**src/rtl/marquee_scroller.sv**
```systemverilog
// marquee_scroller: scrolls a writable glyph buffer across a multiplexed active-low 7-segment display.
// Optional MARQUEE_BOUNCE_EN selects ping-pong scrolling instead of circular wrap.
`default_nettype none

module marquee_scroller #(
  parameter int NUM_DIGITS  = 4,
  parameter int MSG_LEN     = 8,
  parameter int SCROLL_DIV  = 10000000,
  parameter int REFRESH_DIV = 200000,
  localparam int PTR_W      = $clog2(MSG_LEN)
) (
  input  logic                  clk,
  input  logic                  rst_n,
  input  logic                  dir_toggle,
  input  logic                  pause,
  input  logic                  wr_en,
  input  logic [PTR_W-1:0]      wr_addr,
  input  logic [6:0]            wr_data,
  output logic [6:0]            seg,
  output logic                  dp,
  output logic [NUM_DIGITS-1:0] an,
  output logic                  step
);

  localparam int SC_W  = $clog2(SCROLL_DIV);
  localparam int RF_W  = $clog2(REFRESH_DIV);
  localparam int SEL_W = $clog2(NUM_DIGITS);

  localparam logic       DIR_LEFT  = 1'b0;
  localparam logic       DIR_RIGHT = 1'b1;
  localparam logic [6:0] BLANK     = 7'h7F;

  logic [6:0]            msg_q [MSG_LEN];
  logic [6:0]            msg_d [MSG_LEN];
  logic [PTR_W-1:0]      head_q, head_d;
  logic                  dir_q, dir_d;
  logic [SC_W-1:0]       scroll_cnt_q, scroll_cnt_d;
  logic [RF_W-1:0]       ref_cnt_q, ref_cnt_d;
  logic [SEL_W-1:0]      sel_q, sel_d;
  logic [6:0]            seg_q, seg_d;
  logic [NUM_DIGITS-1:0] an_q, an_d;

  logic                  wr_ok;
  logic                  scroll_tick;
  logic                  ref_tick;
  logic [PTR_W-1:0]      head_inc, head_dec;
  logic [PTR_W:0]        idx_sum;
  logic [PTR_W-1:0]      glyph_idx;
  logic [6:0]            glyph;
  logic [NUM_DIGITS-1:0] an_slot;

  // Message buffer write port
  assign wr_ok = wr_en && ({1'b0, wr_addr} < (PTR_W+1)'(MSG_LEN));

  always_comb begin
    for (int i = 0; i < MSG_LEN; i++) begin
      msg_d[i] = msg_q[i];
      if (wr_ok && (wr_addr == PTR_W'(i))) msg_d[i] = wr_data;
    end
  end

  // Scroll timing and head/direction update
  always_comb begin
    scroll_tick  = !pause && (scroll_cnt_q == SC_W'(SCROLL_DIV - 1));
    scroll_cnt_d = scroll_cnt_q;
    if (!pause) scroll_cnt_d = scroll_tick ? '0 : scroll_cnt_q + 1'b1;

    head_inc = (head_q == PTR_W'(MSG_LEN - 1)) ? '0 : head_q + 1'b1;
    head_dec = (head_q == '0) ? PTR_W'(MSG_LEN - 1) : head_q - 1'b1;

    head_d = head_q;
    dir_d  = dir_q ^ dir_toggle;
    if (scroll_tick) begin
`ifdef MARQUEE_BOUNCE_EN
      // Bounce assignments override dir_d, so a coincident toggle is dropped.
      if (dir_q == DIR_LEFT && head_q == PTR_W'(MSG_LEN - NUM_DIGITS)) begin
        head_d = head_dec;
        dir_d  = DIR_RIGHT;
      end else if (dir_q == DIR_RIGHT && head_q == '0) begin
        head_d = PTR_W'(1);
        dir_d  = DIR_LEFT;
      end else begin
        head_d = (dir_q == DIR_RIGHT) ? head_dec : head_inc;
      end
`else
      head_d = (dir_q == DIR_RIGHT) ? head_dec : head_inc;
`endif
    end
  end

  // Glyph for the slot being refreshed: buf[(head + sel) mod MSG_LEN]
  always_comb begin
    idx_sum   = {1'b0, head_q} + (PTR_W+1)'(sel_q);
    glyph_idx = (idx_sum >= (PTR_W+1)'(MSG_LEN))
              ? PTR_W'(idx_sum - (PTR_W+1)'(MSG_LEN))
              : idx_sum[PTR_W-1:0];
    glyph     = msg_q[glyph_idx];
  end

  for (genvar gi = 0; gi < NUM_DIGITS; gi++) begin : g_an
    assign an_slot[gi] = (sel_q != SEL_W'(NUM_DIGITS - 1 - gi));
  end

  // sel_q names the slot loaded on the next refresh tick, so the first scan starts at the leftmost digit.
  always_comb begin
    ref_tick  = (ref_cnt_q == RF_W'(REFRESH_DIV - 1));
    ref_cnt_d = ref_tick ? '0 : ref_cnt_q + 1'b1;
    sel_d     = sel_q;
    seg_d     = seg_q;
    an_d      = an_q;
    if (ref_tick) begin
      sel_d = (sel_q == SEL_W'(NUM_DIGITS - 1)) ? '0 : sel_q + 1'b1;
      seg_d = glyph;
      an_d  = an_slot;
    end
  end

  always_ff @(posedge clk or negedge rst_n) begin
    if (!rst_n) begin
      for (int i = 0; i < MSG_LEN; i++) msg_q[i] <= BLANK;
      head_q       <= '0;
      dir_q        <= DIR_LEFT;
      scroll_cnt_q <= '0;
      ref_cnt_q    <= '0;
      sel_q        <= '0;
      seg_q        <= BLANK;
      an_q         <= '1;
    end else begin
      for (int i = 0; i < MSG_LEN; i++) msg_q[i] <= msg_d[i];
      head_q       <= head_d;
      dir_q        <= dir_d;
      scroll_cnt_q <= scroll_cnt_d;
      ref_cnt_q    <= ref_cnt_d;
      sel_q        <= sel_d;
      seg_q        <= seg_d;
      an_q         <= an_d;
    end
  end

  assign seg  = seg_q;
  assign an   = an_q;
  assign dp   = 1'b1;
  assign step = scroll_tick;

endmodule

`default_nettype wire

```
**config.mk**
```make
export PLATFORM = asap7
export DESIGN_NAME = marquee_scroller
export DESIGN_NICKNAME = d
export VERILOG_FILES = /design/src/rtl/marquee_scroller.sv
export SDC_FILE = /design/constraint.sdc
export NUM_CORES = 1
export LEC_CHECK = 0
export BUFFER_PORTS_ARGS = -buffer_cell BUFx2_ASAP7_75t_R
export CORE_ASPECT_RATIO = 0.5
export CORE_MARGIN = 2
export CORE_UTILIZATION = 40
export CORNER = BC
export DETAILED_ROUTE_END_ITERATION = 16
export HOLD_SLACK_MARGIN = 5.0
export PLACE_DENSITY_LB_ADDON = 0.12
export SYNTH_ARGS = -nofsm -noshare
export SYNTH_HDL_FRONTEND = slang
export SYNTH_SLANG_ARGS = --single-unit
```
**constraint.sdc**
```tcl
# times in ps, capacitances in fF
create_clock -name clk -period 260 [get_ports clk]
set_input_delay 26 -clock clk [delete_from_list [all_inputs] [get_ports clk]]
set_output_delay 26 -clock clk [all_outputs]
set_load 0.5 [all_outputs]
```
**asap7_excerpts/config.mk**
```make
# Excerpt of asap7/config.mk
# The design's config.mk overrides what is set with ?=.
export DONT_USE_CELLS          = *x1p*_ASAP7* *xp*_ASAP7*
export DONT_USE_CELLS          += SDF* ICG*
export IO_PLACER_H             ?= M4
export IO_PLACER_V             ?= M5
export MIN_ROUTING_LAYER       ?= M2
export MIN_CLK_ROUTING_LAYER   ?= M4
export MAX_ROUTING_LAYER       ?= M7
```
**asap7_excerpts/tech.lef**
```lef
# Excerpt of asap7/lef/asap7_tech_1x_201209.lef
LAYER M2
  TYPE ROUTING ;
  DIRECTION HORIZONTAL ;
  WIDTH 0.018 ;
  PITCH 0.045 0.036 ;
END M2
LAYER M3
  TYPE ROUTING ;
  DIRECTION VERTICAL ;
  PITCH 0.036 ;
  WIDTH 0.018 ;
END M3
LAYER M4
  TYPE ROUTING ;
  DIRECTION HORIZONTAL ;
  PITCH 0.048 ;
  WIDTH 0.024 ;
END M4
LAYER M5
  TYPE ROUTING ;
  DIRECTION VERTICAL ;
  PITCH 0.048 ;
  WIDTH 0.024 ;
END M5
LAYER M6
  TYPE ROUTING ;
  DIRECTION HORIZONTAL ;
  PITCH 0.064 ;
  WIDTH 0.032 ;
END M6
LAYER M7
  TYPE ROUTING ;
  DIRECTION VERTICAL ;
  PITCH 0.064 ;
  WIDTH 0.032 ;
  TYPE ROUTING ;
  DIRECTION VERTICAL ;
END M7
# Excerpt of asap7/lef/asap7sc7p5t_28_R_1x_220121a.lef
SITE asap7sc7p5t
  CLASS CORE ;
  SIZE 0.054 BY 0.270 ;
END asap7sc7p5t
```
**asap7_excerpts/setRC.tcl**
```tcl
# Excerpt of asap7/setRC.tcl
# kohm/um and fF/um, for estimates until the routed wires are extracted.
set_layer_rc -layer M2 -resistance 4.62311E-02 -capacitance 1.84542E-01
set_layer_rc -layer M3 -resistance 3.63251E-02 -capacitance 1.53955E-01
set_layer_rc -layer M4 -resistance 2.03083E-02 -capacitance 1.89434E-01
set_layer_rc -layer M5 -resistance 1.93005E-02 -capacitance 1.71593E-01
set_layer_rc -layer M6 -resistance 1.18619E-02 -capacitance 1.76146E-01
set_layer_rc -layer M7 -resistance 1.25311E-02 -capacitance 1.47030E-01
set_wire_rc -signal -resistance 3.23151E-02 -capacitance 1.73323E-01
set_wire_rc -clock -resistance 5.13971E-02 -capacitance 1.44549E-01
```
**asap7_excerpts/cells.lib**
```liberty
/* An excerpt, not the whole library; the values are those that the flow read. It holds, for a
   selection of cell families, the type with the most total area after synthesis of run 1. It also
   covers part of the worst setup path after layout of run 1. Some of that path's arcs have their
   delay table, with only the index points near the path's slews and loads. The other tables are
   samples, cut to their first index points. All files have the units and conditions of the first.
   Other cells, attributes and tables are omitted. */
/* asap7/lib/NLDM/asap7sc7p5t_INVBUF_RVT_FF_nldm_220122.lib.gz */
library (asap7sc7p5t_INVBUF_RVT_FF_nldm_211120) {
  delay_model : table_lookup;
  capacitive_load_unit (1,ff);
  leakage_power_unit : "1pW";
  time_unit : "1ps";
  voltage_unit : "1V";
  nom_temperature : 0;
  nom_voltage : 0.77;
  operating_conditions (PVT_0P77V_0C) {
    process : 1;
    temperature : 0;
    voltage : 0.77;
  }
  lu_table_template (delay_template_7x7_x1) {
    variable_1 : input_net_transition;
    variable_2 : total_output_net_capacitance;
  }
  cell (BUFx2_ASAP7_75t_R) {
    area : 0.0729;
    pin (Y) {
      direction : output;
      function : "A";
      max_capacitance : 92.16;
      timing () {
        related_pin : "A";
        timing_sense : positive_unate;
        timing_type : combinational;
        cell_rise (delay_template_7x7_x1) {
          index_1 ("5, 10");
          index_2 ("1.44, 2.88");
          values ( \
            "12.833, 15.1458", \
            "14.375, 16.6819" \
          );
        }
      }
    }
    pin (A) {
      direction : input;
      capacitance : 0.577042;
      rise_capacitance : 0.577042;
      fall_capacitance : 0.576706;
    }
  }
  cell (INVx2_ASAP7_75t_R) {
    area : 0.05832;
    pin (Y) {
      direction : output;
      function : "!A";
      max_capacitance : 92.16;
      timing () {
        related_pin : "A";
        timing_sense : negative_unate;
        timing_type : combinational;
        cell_rise (delay_template_7x7_x1) {
          index_1 ("10, 20");
          index_2 ("1.44, 2.88, 5.76");
          values ( \
            "6.27745, 8.52927, 12.3304", \
            "8.25895, 11.2629, 15.8389" \
          );
        }
      }
    }
    pin (A) {
      direction : input;
      capacitance : 1.32045;
      rise_capacitance : 1.31949;
      fall_capacitance : 1.32045;
    }
  }
}
/* asap7/lib/NLDM/asap7sc7p5t_SIMPLE_RVT_FF_nldm_211120.lib.gz */
library (asap7sc7p5t_SIMPLE_RVT_FF_nldm_250407) {
  lu_table_template (delay_template_7x7) {
    variable_1 : input_net_transition;
    variable_2 : total_output_net_capacitance;
  }
  cell (AND3x1_ASAP7_75t_R) {
    area : 0.08748;
    pin (Y) {
      direction : output;
      function : "(A * B * C)";
      max_capacitance : 46.08;
      timing () {
        related_pin : "B";
        timing_sense : positive_unate;
        timing_type : combinational;
        cell_rise (delay_template_7x7) {
          index_1 ("5, 10, 20, 40");
          index_2 ("1.44, 2.88");
          values ( \
            "19.377, 23.8259", \
            "20.3156, 24.7689", \
            "22.1907, 26.653", \
            "24.9614, 29.5257" \
          );
        }
      }
    }
    pin (A) {
      direction : input;
      capacitance : 0.653322;
      rise_capacitance : 0.652422;
      fall_capacitance : 0.653322;
    }
    pin (B) {
      direction : input;
      capacitance : 0.612447;
      rise_capacitance : 0.612447;
      fall_capacitance : 0.601276;
    }
    pin (C) {
      direction : input;
      capacitance : 0.645417;
      rise_capacitance : 0.645417;
      fall_capacitance : 0.633478;
    }
  }
  cell (NAND2x1_ASAP7_75t_R) {
    area : 0.08748;
    cell_leakage_power : 73.0228;
    leakage_power () {
      value : 73.0228;
    }
    pin (Y) {
      direction : output;
      function : "(!A) + (!B)";
      max_capacitance : 46.08;
    }
    pin (A) {
      direction : input;
      capacitance : 1.07898;
      rise_capacitance : 1.07898;
      fall_capacitance : 1.04531;
    }
    pin (B) {
      direction : input;
      capacitance : 1.08055;
      rise_capacitance : 1.07894;
      fall_capacitance : 1.08055;
    }
  }
  cell (NOR2x1_ASAP7_75t_R) {
    area : 0.08748;
    cell_leakage_power : 45.8729;
    leakage_power () {
      value : 45.8729;
    }
    pin (Y) {
      direction : output;
      function : "(!A * !B)";
      max_capacitance : 46.08;
    }
    pin (A) {
      direction : input;
      capacitance : 1.08944;
      rise_capacitance : 1.05275;
      fall_capacitance : 1.08944;
    }
    pin (B) {
      direction : input;
      capacitance : 1.10419;
      rise_capacitance : 1.10419;
      fall_capacitance : 1.10223;
    }
  }
}
/* asap7/lib/NLDM/asap7sc7p5t_SEQ_RVT_FF_nldm_220123.lib */
library (asap7sc7p5t_SEQ_RVT_FF_nldm_220123) {
  lu_table_template (delay_template_7x7) {
    variable_1 : input_net_transition;
    variable_2 : total_output_net_capacitance;
  }
  power_lut_template (passive_power_template_7x1) {
    variable_1 : input_transition_time;
  }
  cell (DFFASRHQNx1_ASAP7_75t_R) {
    area : 0.37908;
    leakage_power () {
      value : 190.671;
    }
    pin (QN) {
      direction : output;
      function : "IQN";
      max_capacitance : 46.08;
      timing () {
        related_pin : "CLK";
        timing_sense : non_unate;
        timing_type : rising_edge;
        cell_rise (delay_template_7x7) {
          index_1 ("10, 20");
          index_2 ("1.44, 2.88, 5.76");
          values ( \
            "42.001, 47.8334, 57.5094", \
            "44.7092, 50.5411, 60.2201" \
          );
        }
      }
    }
    pin (CLK) {
      direction : input;
      capacitance : 0.503152;
      rise_capacitance : 0.503152;
      fall_capacitance : 0.502958;
      internal_power () {
        when : "(!D * !RESETN * !SETN * !QN)";
        rise_power (passive_power_template_7x1) {
          index_1 ("5, 10");
          values ( \
            "0.3345, 0.32966" \
          );
        }
      }
    }
    pin (D) {
      direction : input;
      capacitance : 0.623429;
      rise_capacitance : 0.623429;
      fall_capacitance : 0.620511;
    }
    pin (RESETN) {
      direction : input;
      capacitance : 0.802909;
      rise_capacitance : 0.802909;
      fall_capacitance : 0.800303;
    }
    pin (SETN) {
      direction : input;
      capacitance : 1.16446;
      rise_capacitance : 1.16211;
      fall_capacitance : 1.16446;
    }
    ff (IQN,IQNN) {
      clear : "!SETN";
      clocked_on : "CLK";
      next_state : "!D";
      preset : "!RESETN";
    }
  }
}
```
# Yosys cells after proc, flatten, opt, wreduce, memory -nomap -nowiden
# Index checks and enable logic that the tools add are counted.
dict set report totals {
  ff_bits 115
  word_cells 63
}
dict set report op_classes {
  addsub 7
  n_lt_le_gt_ge 2
  eq_ne 14
  mux 10
  n_bitwise 2
  reduce_logical 13
}
# op count
set ops {}
lappend ops {{adder 24 x 1 -> 24 bit, second input constant} 1}
lappend ops {{== test 24 bit, second input constant} 1}
lappend ops {{two-way mux 24 bit} 1}
lappend ops {{binary-select mux 7 bit (select 3 bit)} 1}
lappend ops {{adder 18 x 1 -> 18 bit, second input constant} 1}
lappend ops {{== test 18 bit, second input constant} 1}
lappend ops {{two-way mux 18 bit} 1}
lappend ops {{== test 3 bit, second input constant} 5}
lappend ops {{two-way mux 7 bit} 2}
lappend ops {{two-way mux 3 bit} 4}
lappend ops {{logical AND 1 bit} 9}
lappend ops {{greater-or-equal comparator 4 bit, second input constant} 2}
lappend ops {{== test 3 x 2 -> 1 bit, second input constant} 2}
lappend ops {{zero test 3 bit} 2}
lappend ops {{subtractor 3 x 1 -> 3 bit, second input constant} 2}
lappend ops {{adder 3 x 2 -> 4 bit} 1}
lappend ops {{!= test 2 bit, second input constant} 2}
lappend ops {{inverter 3 -> 4 bit} 1}
lappend ops {{adder 3 x 1 -> 3 bit, second input constant} 1}
lappend ops {{== test 3 x 1 -> 1 bit, second input constant} 1}
lappend ops {{adder 2 x 1 -> 2 bit, second input constant} 1}
lappend ops {{== test 2 bit, second input constant} 1}
lappend ops {{two-way mux 2 bit} 1}
lappend ops {{!= test 2 x 1 -> 1 bit, second input constant} 1}
lappend ops {{other kinds (3)} 3}

# Longest topological paths before layout
# Gate-level depths: netlist of run 1.
dict set report logic_depth {
  ltp_word 7
  mapped_depth 8
  mapped_depth_nobuf 7
}

# Worst setup path after synthesis of run 1
# No wires, ideal clock.
dict set report synth_path {
  path_type {register to register}
  from {reg sel_q[1]}
  to {reg seg_q[0], in the netlist seg[0]}
  setup_time_ps 5.2
  arrival_time_ps 235.5
  t_required_ps 254.8
  slack_ps 19.3
  stages_incl_launch_ff 7
  cell_sequence {DFFASRHQNx1 > INVx1 > FAx1 > NOR2x1 > AO33x2 > AO221x1 > OA21x2}
}
dict set report synth_between {
  elab_chain_len 7
}
# element line
set synth_rtl {}
lappend synth_rtl {{from (decl)} 39} ;# logic [SEL_W-1:0] sel_q, sel_d;
lappend synth_rtl {{from (signal assigned)} 134} ;# sel_q <= sel_d;
lappend synth_rtl {{adder 3 x 2 -> 4 bit *} 93} ;# idx_sum = {1'b0, head_q} + (PTR_W+1)'(sel_q);
lappend synth_rtl {{greater-or-equal comparator 4 bit or subtractor 3 x 1 -> 3 bit (tied branches)} {94, 95}}
lappend synth_rtl {{two-way mux 3 bit *} 95} ;# ? PTR_W'(idx_sum - (PTR_W+1)'(MSG_LEN))
lappend synth_rtl {{inverter 3 -> 4 bit (implied by the code) *} 97} ;# glyph = msg_q[glyph_idx];
lappend synth_rtl {{binary-select mux 7 bit (select 3 bit) *} 97}
lappend synth_rtl {{two-way mux 7 bit (implied by the code) * (2 in a row)} 97}
lappend synth_rtl {{to (signal assigned)} 135} ;# seg_q <= seg_d;
lappend synth_rtl {{to (decl)} 40} ;# logic [6:0] seg_q, seg_d;
# Mark *: on every way between the ends. The rest lies on a longest branch, timed or not. The select of a mux whose other input is x is not followed.
# A chain may end at the register's enable or synchronous reset.

# Worst setup path in the final report of run 1
dict set report layout_path {
  from {reg scroll_cnt_q[13]}
  to {out step}
}
dict set report layout_between {
  elab_chain_len 2
}
# element line
set layout_rtl {}
lappend layout_rtl {{from (decl)} 37} ;# logic [SC_W-1:0] scroll_cnt_q, scroll_cnt_d;
lappend layout_rtl {{from (signal assigned)} 132} ;# scroll_cnt_q <= scroll_cnt_d;
lappend layout_rtl {{== test 24 bit} 64} ;# scroll_tick = !pause && (scroll_cnt_q == SC_W'(SCROLL_DIV - 1));
lappend layout_rtl {{logical AND 1 bit} 64}
lappend layout_rtl {{to (decl)} 22} ;# output logic step
# Every way passes these cells.

# The excerpt's cells in the synthesized netlist of run 1
# cell count total_area_um2
set synth_cells_by_type {}
lappend synth_cells_by_type {DFFASRHQNx1 115 43.594}
lappend synth_cells_by_type {NAND2x1 57 4.986}
lappend synth_cells_by_type {NOR2x1 54 4.724}
lappend synth_cells_by_type {AND3x1 14 1.225}
lappend synth_cells_by_type {BUFx2 16 1.166}
lappend synth_cells_by_type {{types not in the excerpt (20)} 258 26.448}
lappend synth_cells_by_type {{all cells} 514 82.144}

# Worst setup path after layout of run 1, arc by arc
# With extracted wires. A load is pins plus wire; the timer also models wire resistance, so a delay can differ from the table's value at that load.
dict set report layout_launch {
  path_type {register to output}
  launch_clk_at_ps 60.0
}
# cell pins edge_in_out input_wire_delay_ps input_slew_ps load_fF cell_delay_ps t_out_ps
set layout_arcs {}
lappend layout_arcs {DFFASRHQNx1 {CLK -> QN} {rise -> rise} 0.0 10.4 3.80 50.9 110.9}
lappend layout_arcs {AND3x1 {C -> Y} {rise -> rise} 0.2 33.5 0.78 20.4 131.5}
lappend layout_arcs {AND5x1 {E -> Y} {rise -> rise} 0.1 9.8 0.77 30.1 161.6}
lappend layout_arcs {AND3x1 {B -> Y} {rise -> rise} 0.1 12.8 2.11 22.8 184.5}
lappend layout_arcs {NAND2x1 {B -> Y} {rise -> fall} 0.3 17.4 2.39 11.8 196.6}
lappend layout_arcs {INVx2 {A -> Y} {fall -> rise} 0.3 16.1 1.42 7.4 204.2}
lappend layout_arcs {BUFx2 {A -> Y} {rise -> rise} 0.1 8.6 0.91 13.1 217.4}
dict set report layout_capture {
  arrival_time_ps 217.5
  t_required_ps 234.0
  slack_ps 16.5
}

==> flow_metrics.py, run 1 <==
metrics = {
    "run_status": {
        "status": "completed",
    },
    "setup_path": {
        "critPathKind": "reg -> out",
        "cp_top_family": "simple AND/OR/NAND/NOR gates",
        "worstRegToRegCells": 5,
        "slowest_stage": "DFFASRHQNx1",
        "cp_common_cell": "AND3x1",
        "worst_ep_required_time_ps": 234,
        "critical_path_arrival_ps": 218,
        "slowest_delay_ps": 51,
        "path_cells": "AND3x1 > AND5x1 > AND3x1 > NAND2x1 > INVx2 > BUFx2",
        "reg2reg_from": "ref_cnt_q[2]$_DFF_PN0_",
        "path_max_fanout": 4,
        "critPathLaunchType": "register",
        "crit_path_end_kind": "output pin",
        "r2r_slack_ps": 22,
        "critPathBufInv": 2,
        "rr_endpoint": "ref_cnt_q[15]$_DFF_PN0_",
    },
    "die": {
        "dieHeight_um": 14.1,
        "dieWidth_um": 24.3,
        "io_pins": 28,
        "core_um2": 196,
        "rows": 36,
        "die_area_um2": 343,
        "start_util_pct": 41.8,
    },
    "routing": {
        "routed_wl_mm": 1.61,
        "drc": 0,
        "vias_per_cell": 6.84,
        "dr.pass1.iters": 4,
        "via_count": 5398,
        "ant_nets": 0,
        "dr.first_iter.drc_count": 127,
        "wl_per_cell_um": 2.04,
    },
    "final_layout": {
        "mostFrequentLayoutCell": "TIEHIx1",
        "layout_common_cells": "TIEHIx1 (116), DFFASRHQNx1 (115), NAND2x1 (57)",
        "n_antenna_cell": 0,
        "nets": 720,
        "area_growth_pct": 20.9,
        "multi_input_area_um2": 35.7,
        "fillers": 1037,
        "seq_area_um2": 43.6,
        "drive_gt1_share_pct": 29.6,
    },
    "placement": {
        "routabilityCongestion": 0.570,
        "dp_slack_ps": 4.20,
        "io_buffers": 26,
        "dpl.hpwl_mm": 1.09,
    },
    "power_and_ir_drop": {
        "p_switching_w": 0.000536,
        "power_frac_clock_pct": 42.5,
        "max-vdd-ir-drop_mv": 5.74,
        "pwr-share-comb_pct": 17.2,
        "swShare_pct": 27.4,
        "pwr_density_cell_mw_per_mm2": 19700,
        "seq_power_share_pct": 40.3,
        "p_int_w": 0.00142,
        "p_leak_nw": 50.6,
    },
    "yosys": {
        "syn_area_um2": 82.1,
        "synth_cell_types": 25,
        "synth-seq-area-share_pct": 53.1,
        "async_flop_share_pct": 100,
        "ys_warn_count": 1,
        "synth_cells": 514,
        "yosys_most_used_dff": "DFFASRHQNx1",
        "avgSynthCellArea_um2": 0.160,
        "ys_ff_latch": 115,
    },
    "sta": {
        "setup_slack_ps": 16.5,
        "hold_viol_final": 0,
        "drv_slew": 0,
        "min_period_ps": 243,
        "skew_ps": 3.76,
        "setup_viol": 0,
        "rsz0062_at_grt": "no",
        "fmax_mhz": 4110,
        "finalCritPeriodShare_pct": 93.7,
        "tns_ps": 0,
        "tightestPinTransition_ps": 110,
        "slew_headroom_pct": 65.7,
    },
    "run": {
        "maxCapViolations": 0,
    },
    "clock_network": {
        "clk_latency_ps": 61,
        "cts_root_buffer": "BUFx4",
        "cts.sinks": 115,
        "cts_buffers": 17,
        "clkTransAtPathRegs_ps": 11,
        "cts_tree": "built",
        "cts_buffer_depth": 2,
        "htree_levels": 4,
    },
    "worst_hold_path": {
        "hold_depth": 4,
        "min_from": "pause",
        "hold_class": "in -> reg",
        "min_to": "scroll_cnt_q[0]$_DFFE_PN0N_",
    },
    "global_route": {
        "grt_usage_pct": 5.86,
        "grt_pass1_vias": 4795,
        "grt-ovfl-total": 0,
        "grt_max_degree": 34,
        "grt_pass1_wl_mm": 2.58,
    },
}
==> worst max-delay path by stage <==
stage                                    end  cells past startpoint  slack (ps)                          from
after detailed placement  seg[1]$_DFFE_PN1P_                      6           4         head_q[1]$_DFFE_PN0P_
after global placement    seg[6]$_DFFE_PN1P_                      6          11         head_q[1]$_DFFE_PN0P_
final                                   step                      6          17  scroll_cnt_q[13]$_DFFE_PN0N_
after global routing                    step                      6           8   scroll_cnt_q[8]$_DFFE_PN0N_
after floorplan           seg[0]$_DFFE_PN1P_                      6          19          sel_q[1]$_DFFE_PN0P_
after CTS                 seg[1]$_DFFE_PN1P_                      6           1         head_q[1]$_DFFE_PN0P_
==> synthesized netlist by cell type (2+ instances only) <==
| cell | instances | area share [%] |
|---|---|---|
| DFFASRHQNx1 | 115 | 53 |
| AND5x1 | 2 | 0.28 |
| NOR2x1 | 54 | 5.8 |
| BUFx2 | 16 | 1.4 |
| AND4x1 | 5 | 0.62 |
| OAI21x1 | 12 | 1.7 |
| AO33x2 | 7 | 1.2 |
| INVx1 | 29 | 1.5 |
| AOI21x1 | 15 | 2.1 |
| AO221x1 | 7 | 1.2 |
| OR3x1 | 19 | 2.0 |
| OR5x1 | 5 | 0.71 |
| OA21x2 | 24 | 3.0 |
| AO21x1 | 44 | 4.7 |
| BUFx3 | 4 | 0.43 |
| OR2x2 | 7 | 0.75 |
| OR4x1 | 10 | 1.2 |
| XOR2x2 | 23 | 4.5 |
| NAND2x1 | 57 | 6.1 |
| AND2x2 | 29 | 3.1 |
| XNOR2x2 | 13 | 2.5 |
| AND3x1 | 14 | 1.5 |
==> layout make-up <==
type	count	area share, %
Clock buffer	26	5.05
Timing Repair Buffer	76	6.15
Tie cell	116	5.11
Tap cell	72	2.11
Sequential cell	115	43.9
Clock inverter	6	0.455
Multi-Input combinational cell	349	36.0
Inverter	29	1.29
==> power by group through the flow <==
stage | clock (W) | combinational (W) | sequential, W
floorplan | 0 | 0.000261 | 0.000785
global placement | 0 | 0.000305 | 0.000799
detailed placement | 0 | 0.000306 | 0.000799
CTS | 0.000842 | 0.000320 | 0.000790
global route | 0.000863 | 0.000355 | 0.000794
finish | 0.000830 | 0.000337 | 0.000787
==> metrics by stage <==
stage               instance area, um2  util (%)  total power, W  cells  hold WS, ps
floorplan                         87.2         -         0.00105    629        0.208
CTS                               98.7      50.3         0.00195    782         8.48
finish                            99.3      50.6         0.00195    789         10.5
global route                      99.3      50.6         0.00201    789         8.28
detailed placement                91.4      46.6         0.00111    725         44.8
global placement                  91.4      46.6         0.00110    725         44.7
==> worst reg2reg max path, stage by stage, from the launching register on <==
cell	delay (ps)
DFFASRHQNx1	48
OR5x1	46
OR5x1	47
OR3x1	31
OR3x1	26
XOR2x2	25
==> registers in the layout, summed over array words and instances (netlist names) <==
register / flops
head_q: 3
dir_q: 1
msg_q: 56
seg: 7
ref_cnt_q: 18
an: 4
sel_q: 2
scroll_cnt_q: 24
==> logic make-up (layout without fill, tap and decap cells) <==
group / count (synthesis) / count (layout) / share of synthesized area (%)
AND/OR/NAND/NOR: 203 / 203 / 22.2
buffers and inverters: 49 / 137 / 3.39
AO/OA/AOI/OAI: 109 / 109 / 14.0
flip-flops: 115 / 115 / 53.1
adder cells (fa/ha/maj): 1 / 1 / 0.248
other: 1 / 116 / 0.0532
XOR/XNOR: 36 / 36 / 7.03
==> metal layers <==
metal	share of wire (%)	routed length, um	GRT usage [%]
M5	1.9	31	1.43
M3	47	755	11.0
M2	45	729	14.6
M6	0	0	0
M7	0	0	0
M4	5.8	93	1.52
==> timing repair <==
item / CTS / global route
pin swaps: 1 / 1
endpoints found under the hold margin: 98 / 0
setup buffers: 1 / 7
endpoints found under the setup margin: 1 / 8
hold buffers: 24 / 0
resized for setup: 1 / 0
Note: power is estimated with default switching activity, not from simulation.
==> inputs of run 2 (changes only) <==
--- a/config.mk
+++ b/config.mk
@@ -5,12 +5,12 @@
 export SDC_FILE = /design/constraint.sdc
 export NUM_CORES = 1
 export LEC_CHECK = 0
-export BUFFER_PORTS_ARGS = -buffer_cell BUFx2_ASAP7_75t_R
 export CORE_ASPECT_RATIO = 0.5
 export CORE_MARGIN = 2
 export CORE_UTILIZATION = 40
 export CORNER = BC
 export DETAILED_ROUTE_END_ITERATION = 16
+export DONT_BUFFER_PORTS = 1
 export HOLD_SLACK_MARGIN = 5.0
 export PLACE_DENSITY_LB_ADDON = 0.12
 export SYNTH_ARGS = -nofsm -noshare
==> flow_metrics.py, run 2 (synthesis results as in run 1) <==
metrics = {
    "routing": {
        "ant_nets": 0,
        "vias_per_cell": 6.86,
        "dr.pass1.iters": 3,
        "via_count": 5382,
        "drc": 0,
        "routed_wl_mm": 1.61,
        "dr.first_iter.drc_count": 175,
        "wl_per_cell_um": 2.05,
    },
    "clock_network": {
        "cts_root_buffer": "BUFx4",
        "clk_latency_ps": 63,
        "cts_buffer_depth": 2,
        "cts_tree": "built",
        "htree_levels": 4,
        "clkTransAtPathRegs_ps": 12,
        "cts.sinks": 115,
        "cts_buffers": 17,
    },
    "final_layout": {
        "mostFrequentLayoutCell": "TIEHIx1",
        "fillers": 1028,
        "area_growth_pct": 20.2,
        "stdcell_area_um2": 98.8,
        "layout_common_cells": "TIEHIx1 (116), DFFASRHQNx1 (115), BUFx2 (61)",
        "drive_gt1_share_pct": 29.0,
        "reg.largest.list": "msg_q: 56 flops, scroll_cnt_q: 24 flops, ref_cnt_q: 18 flops",
        "instances_no_fill": 785,
        "nets": 716,
        "largest_reg_flops": 56,
        "regMostFlops": "msg_q",
        "n_antenna_cell": 0,
        "utilization_pct": 50.3,
    },
    "placement": {
        "dpl.hpwl_mm": 1.04,
        "dp_cells": 692,
        "io_buffers": 0,
        "routabilityCongestion": 0.554,
        "placed_area_um2": 88.8,
    },
    "setup_path": {
        "path_max_fanout": 5,
        "slowest_stage": "DFFASRHQNx1",
        "slowest_delay_ps": 51,
        "critPathLaunchType": "register",
        "critPathKind": "reg -> out",
        "cp_common_cell": "AND3x1",
        "critical_path_arrival_ps": 216,
        "cp_top_family": "simple AND/OR/NAND/NOR gates",
        "critPathBufInv": 1,
        "path_cells": "AND3x1 > AND5x1 > AND3x1 > NAND2x1 > INVx1",
        "worst_ep_required_time_ps": 234,
        "r2r_slack_ps": 20,
        "crit_path_end_kind": "output pin",
    },
    "global_route": {
        "grt_max_degree": 79,
        "grt_pass1_wl_mm": 2.57,
        "grt_usage_pct": 5.89,
        "grt_pass1_vias": 4725,
        "grt-ovfl-total": 0,
    },
    "sta": {
        "slew_headroom_pct": 33.9,
        "hold_viol_final": 0,
        "skew_ps": 4.25,
        "min_period_ps": 242,
        "tightestPinTransition_ps": 212,
        "tns_ps": 0,
        "fmax_mhz": 4140,
        "rsz0062_at_grt": "no",
        "finalCritPeriodShare_pct": 93.0,
        "drv_slew": 0,
        "setup_viol": 0,
    },
    "die": {
        "core_um2": 196,
        "start_util_pct": 41.8,
        "dieWidth_um": 24.3,
        "die_area_um2": 343,
        "rows": 36,
        "io_pins": 28,
        "dieHeight_um": 14.1,
    },
    "power_and_ir_drop": {
        "max-vdd-ir-drop_mv": 6.56,
        "p_leak_nw": 49.3,
        "power_w": 0.00196,
        "swShare_pct": 27.5,
        "power_frac_clock_pct": 42.5,
        "seq_power_share_pct": 40.2,
        "pwr_density_cell_mw_per_mm2": 19800,
        "p_switching_w": 0.000538,
        "pwr-share-comb_pct": 17.3,
        "p_int_w": 0.00142,
    },
    "run": {
        "maxCapViolations": 0,
    },
    "worst_hold_path": {
        "hold_class": "in -> reg",
    },
    "run_status": {
        "status": "completed",
    },
}
==> run 2: cell types whose count changed in the layout (fill, tap and decap cells not counted) <==
cell	delta
BUFx2	+11
INVx2	-1
BUFx6f	-2
BUFx3	-13
BUFx12	+1
INVx1	+1
BUFx8	-1
==> run 2: path summary, 6_finish.rpt <==
| path | start | to | cells after the start |
|---|---|---|---|
| max in group asynchronous | rst_n | msg_q[47]$_DFFE_PN1P_ | 3 |
| setup reg to reg | ref_cnt_q[2]$_DFF_PN0_ | ref_cnt_q[15]$_DFF_PN0_ | 5 |
| hold / removal | wr_addr[0] | msg_q[20]$_DFFE_PN1P_ | 2 |
| hold reg to reg | scroll_cnt_q[7]$_DFFE_PN0N_ | scroll_cnt_q[7]$_DFFE_PN0N_ | 1 |
| setup / recovery | scroll_cnt_q[8]$_DFFE_PN0N_ | step | 5 |
| min in group asynchronous | rst_n | an[2]$_DFFE_PN1P_ | 3 |
==> run 2: power groups by stage <==
| stage | registers, W | clock network (W) | logic [W] |
|---|---|---|---|
| finish | 0.000787 | 0.000831 | 0.000338 |
| global route | 0.000795 | 0.000864 | 0.000356 |
| CTS | 0.000788 | 0.000841 | 0.000336 |
| detailed placement | 0.000797 | 0 | 0.000275 |
| global placement | 0.000797 | 0 | 0.000274 |
| floorplan | 0.000785 | 0 | 0.000261 |
==> run 2: area by class of cell <==
| class | count | area [um2] | area share [%] |
|---|---|---|---|
| Timing Repair Buffer | 72 | 5.58 | 5.65 |
| Clock buffer | 26 | 4.97 | 5.03 |
| Tie cell | 116 | 5.07 | 5.14 |
| Inverter | 29 | 1.27 | 1.28 |
| Tap cell | 72 | 2.10 | 2.13 |
| Clock inverter | 6 | 0.452 | 0.458 |
| Sequential cell | 115 | 43.6 | 44.1 |
| Multi-Input combinational cell | 349 | 35.7 | 36.2 |
==> run 2: metrics by stage <==
step	hold slack (ps)	worst slack (ps)
after floorplan	0.208	19.3
after global placement	17.3	13.4
after detailed placement	17.0	7.88
after CTS	5.28	3.60
after global routing	6.37	8.00
final	7.31	18.2
==> run 2: routing by layer <==
metal  routed length [um]  global-route usage [%]
M2                    720                    14.6
M3                    737                    10.7
M7                      0                       0
M6                      0                       0
M5                     42                    1.84
M4                    113                    1.78
==> run 2: timing repair <==
action / in CTS / in global routing
hold endpoints to repair: 179 / 1
setup endpoints to repair: 0 / 7
setup buffers: 0 / 1
hold buffers: 59 / 1
==> run 2: worst register-to-register path, stage by stage (launching register included) <==
cell         delay (ps)
DFFASRHQNx1          48
OR5x1                46
OR5x1                47
OR3x1                31
OR3x1                26
XOR2x2               26
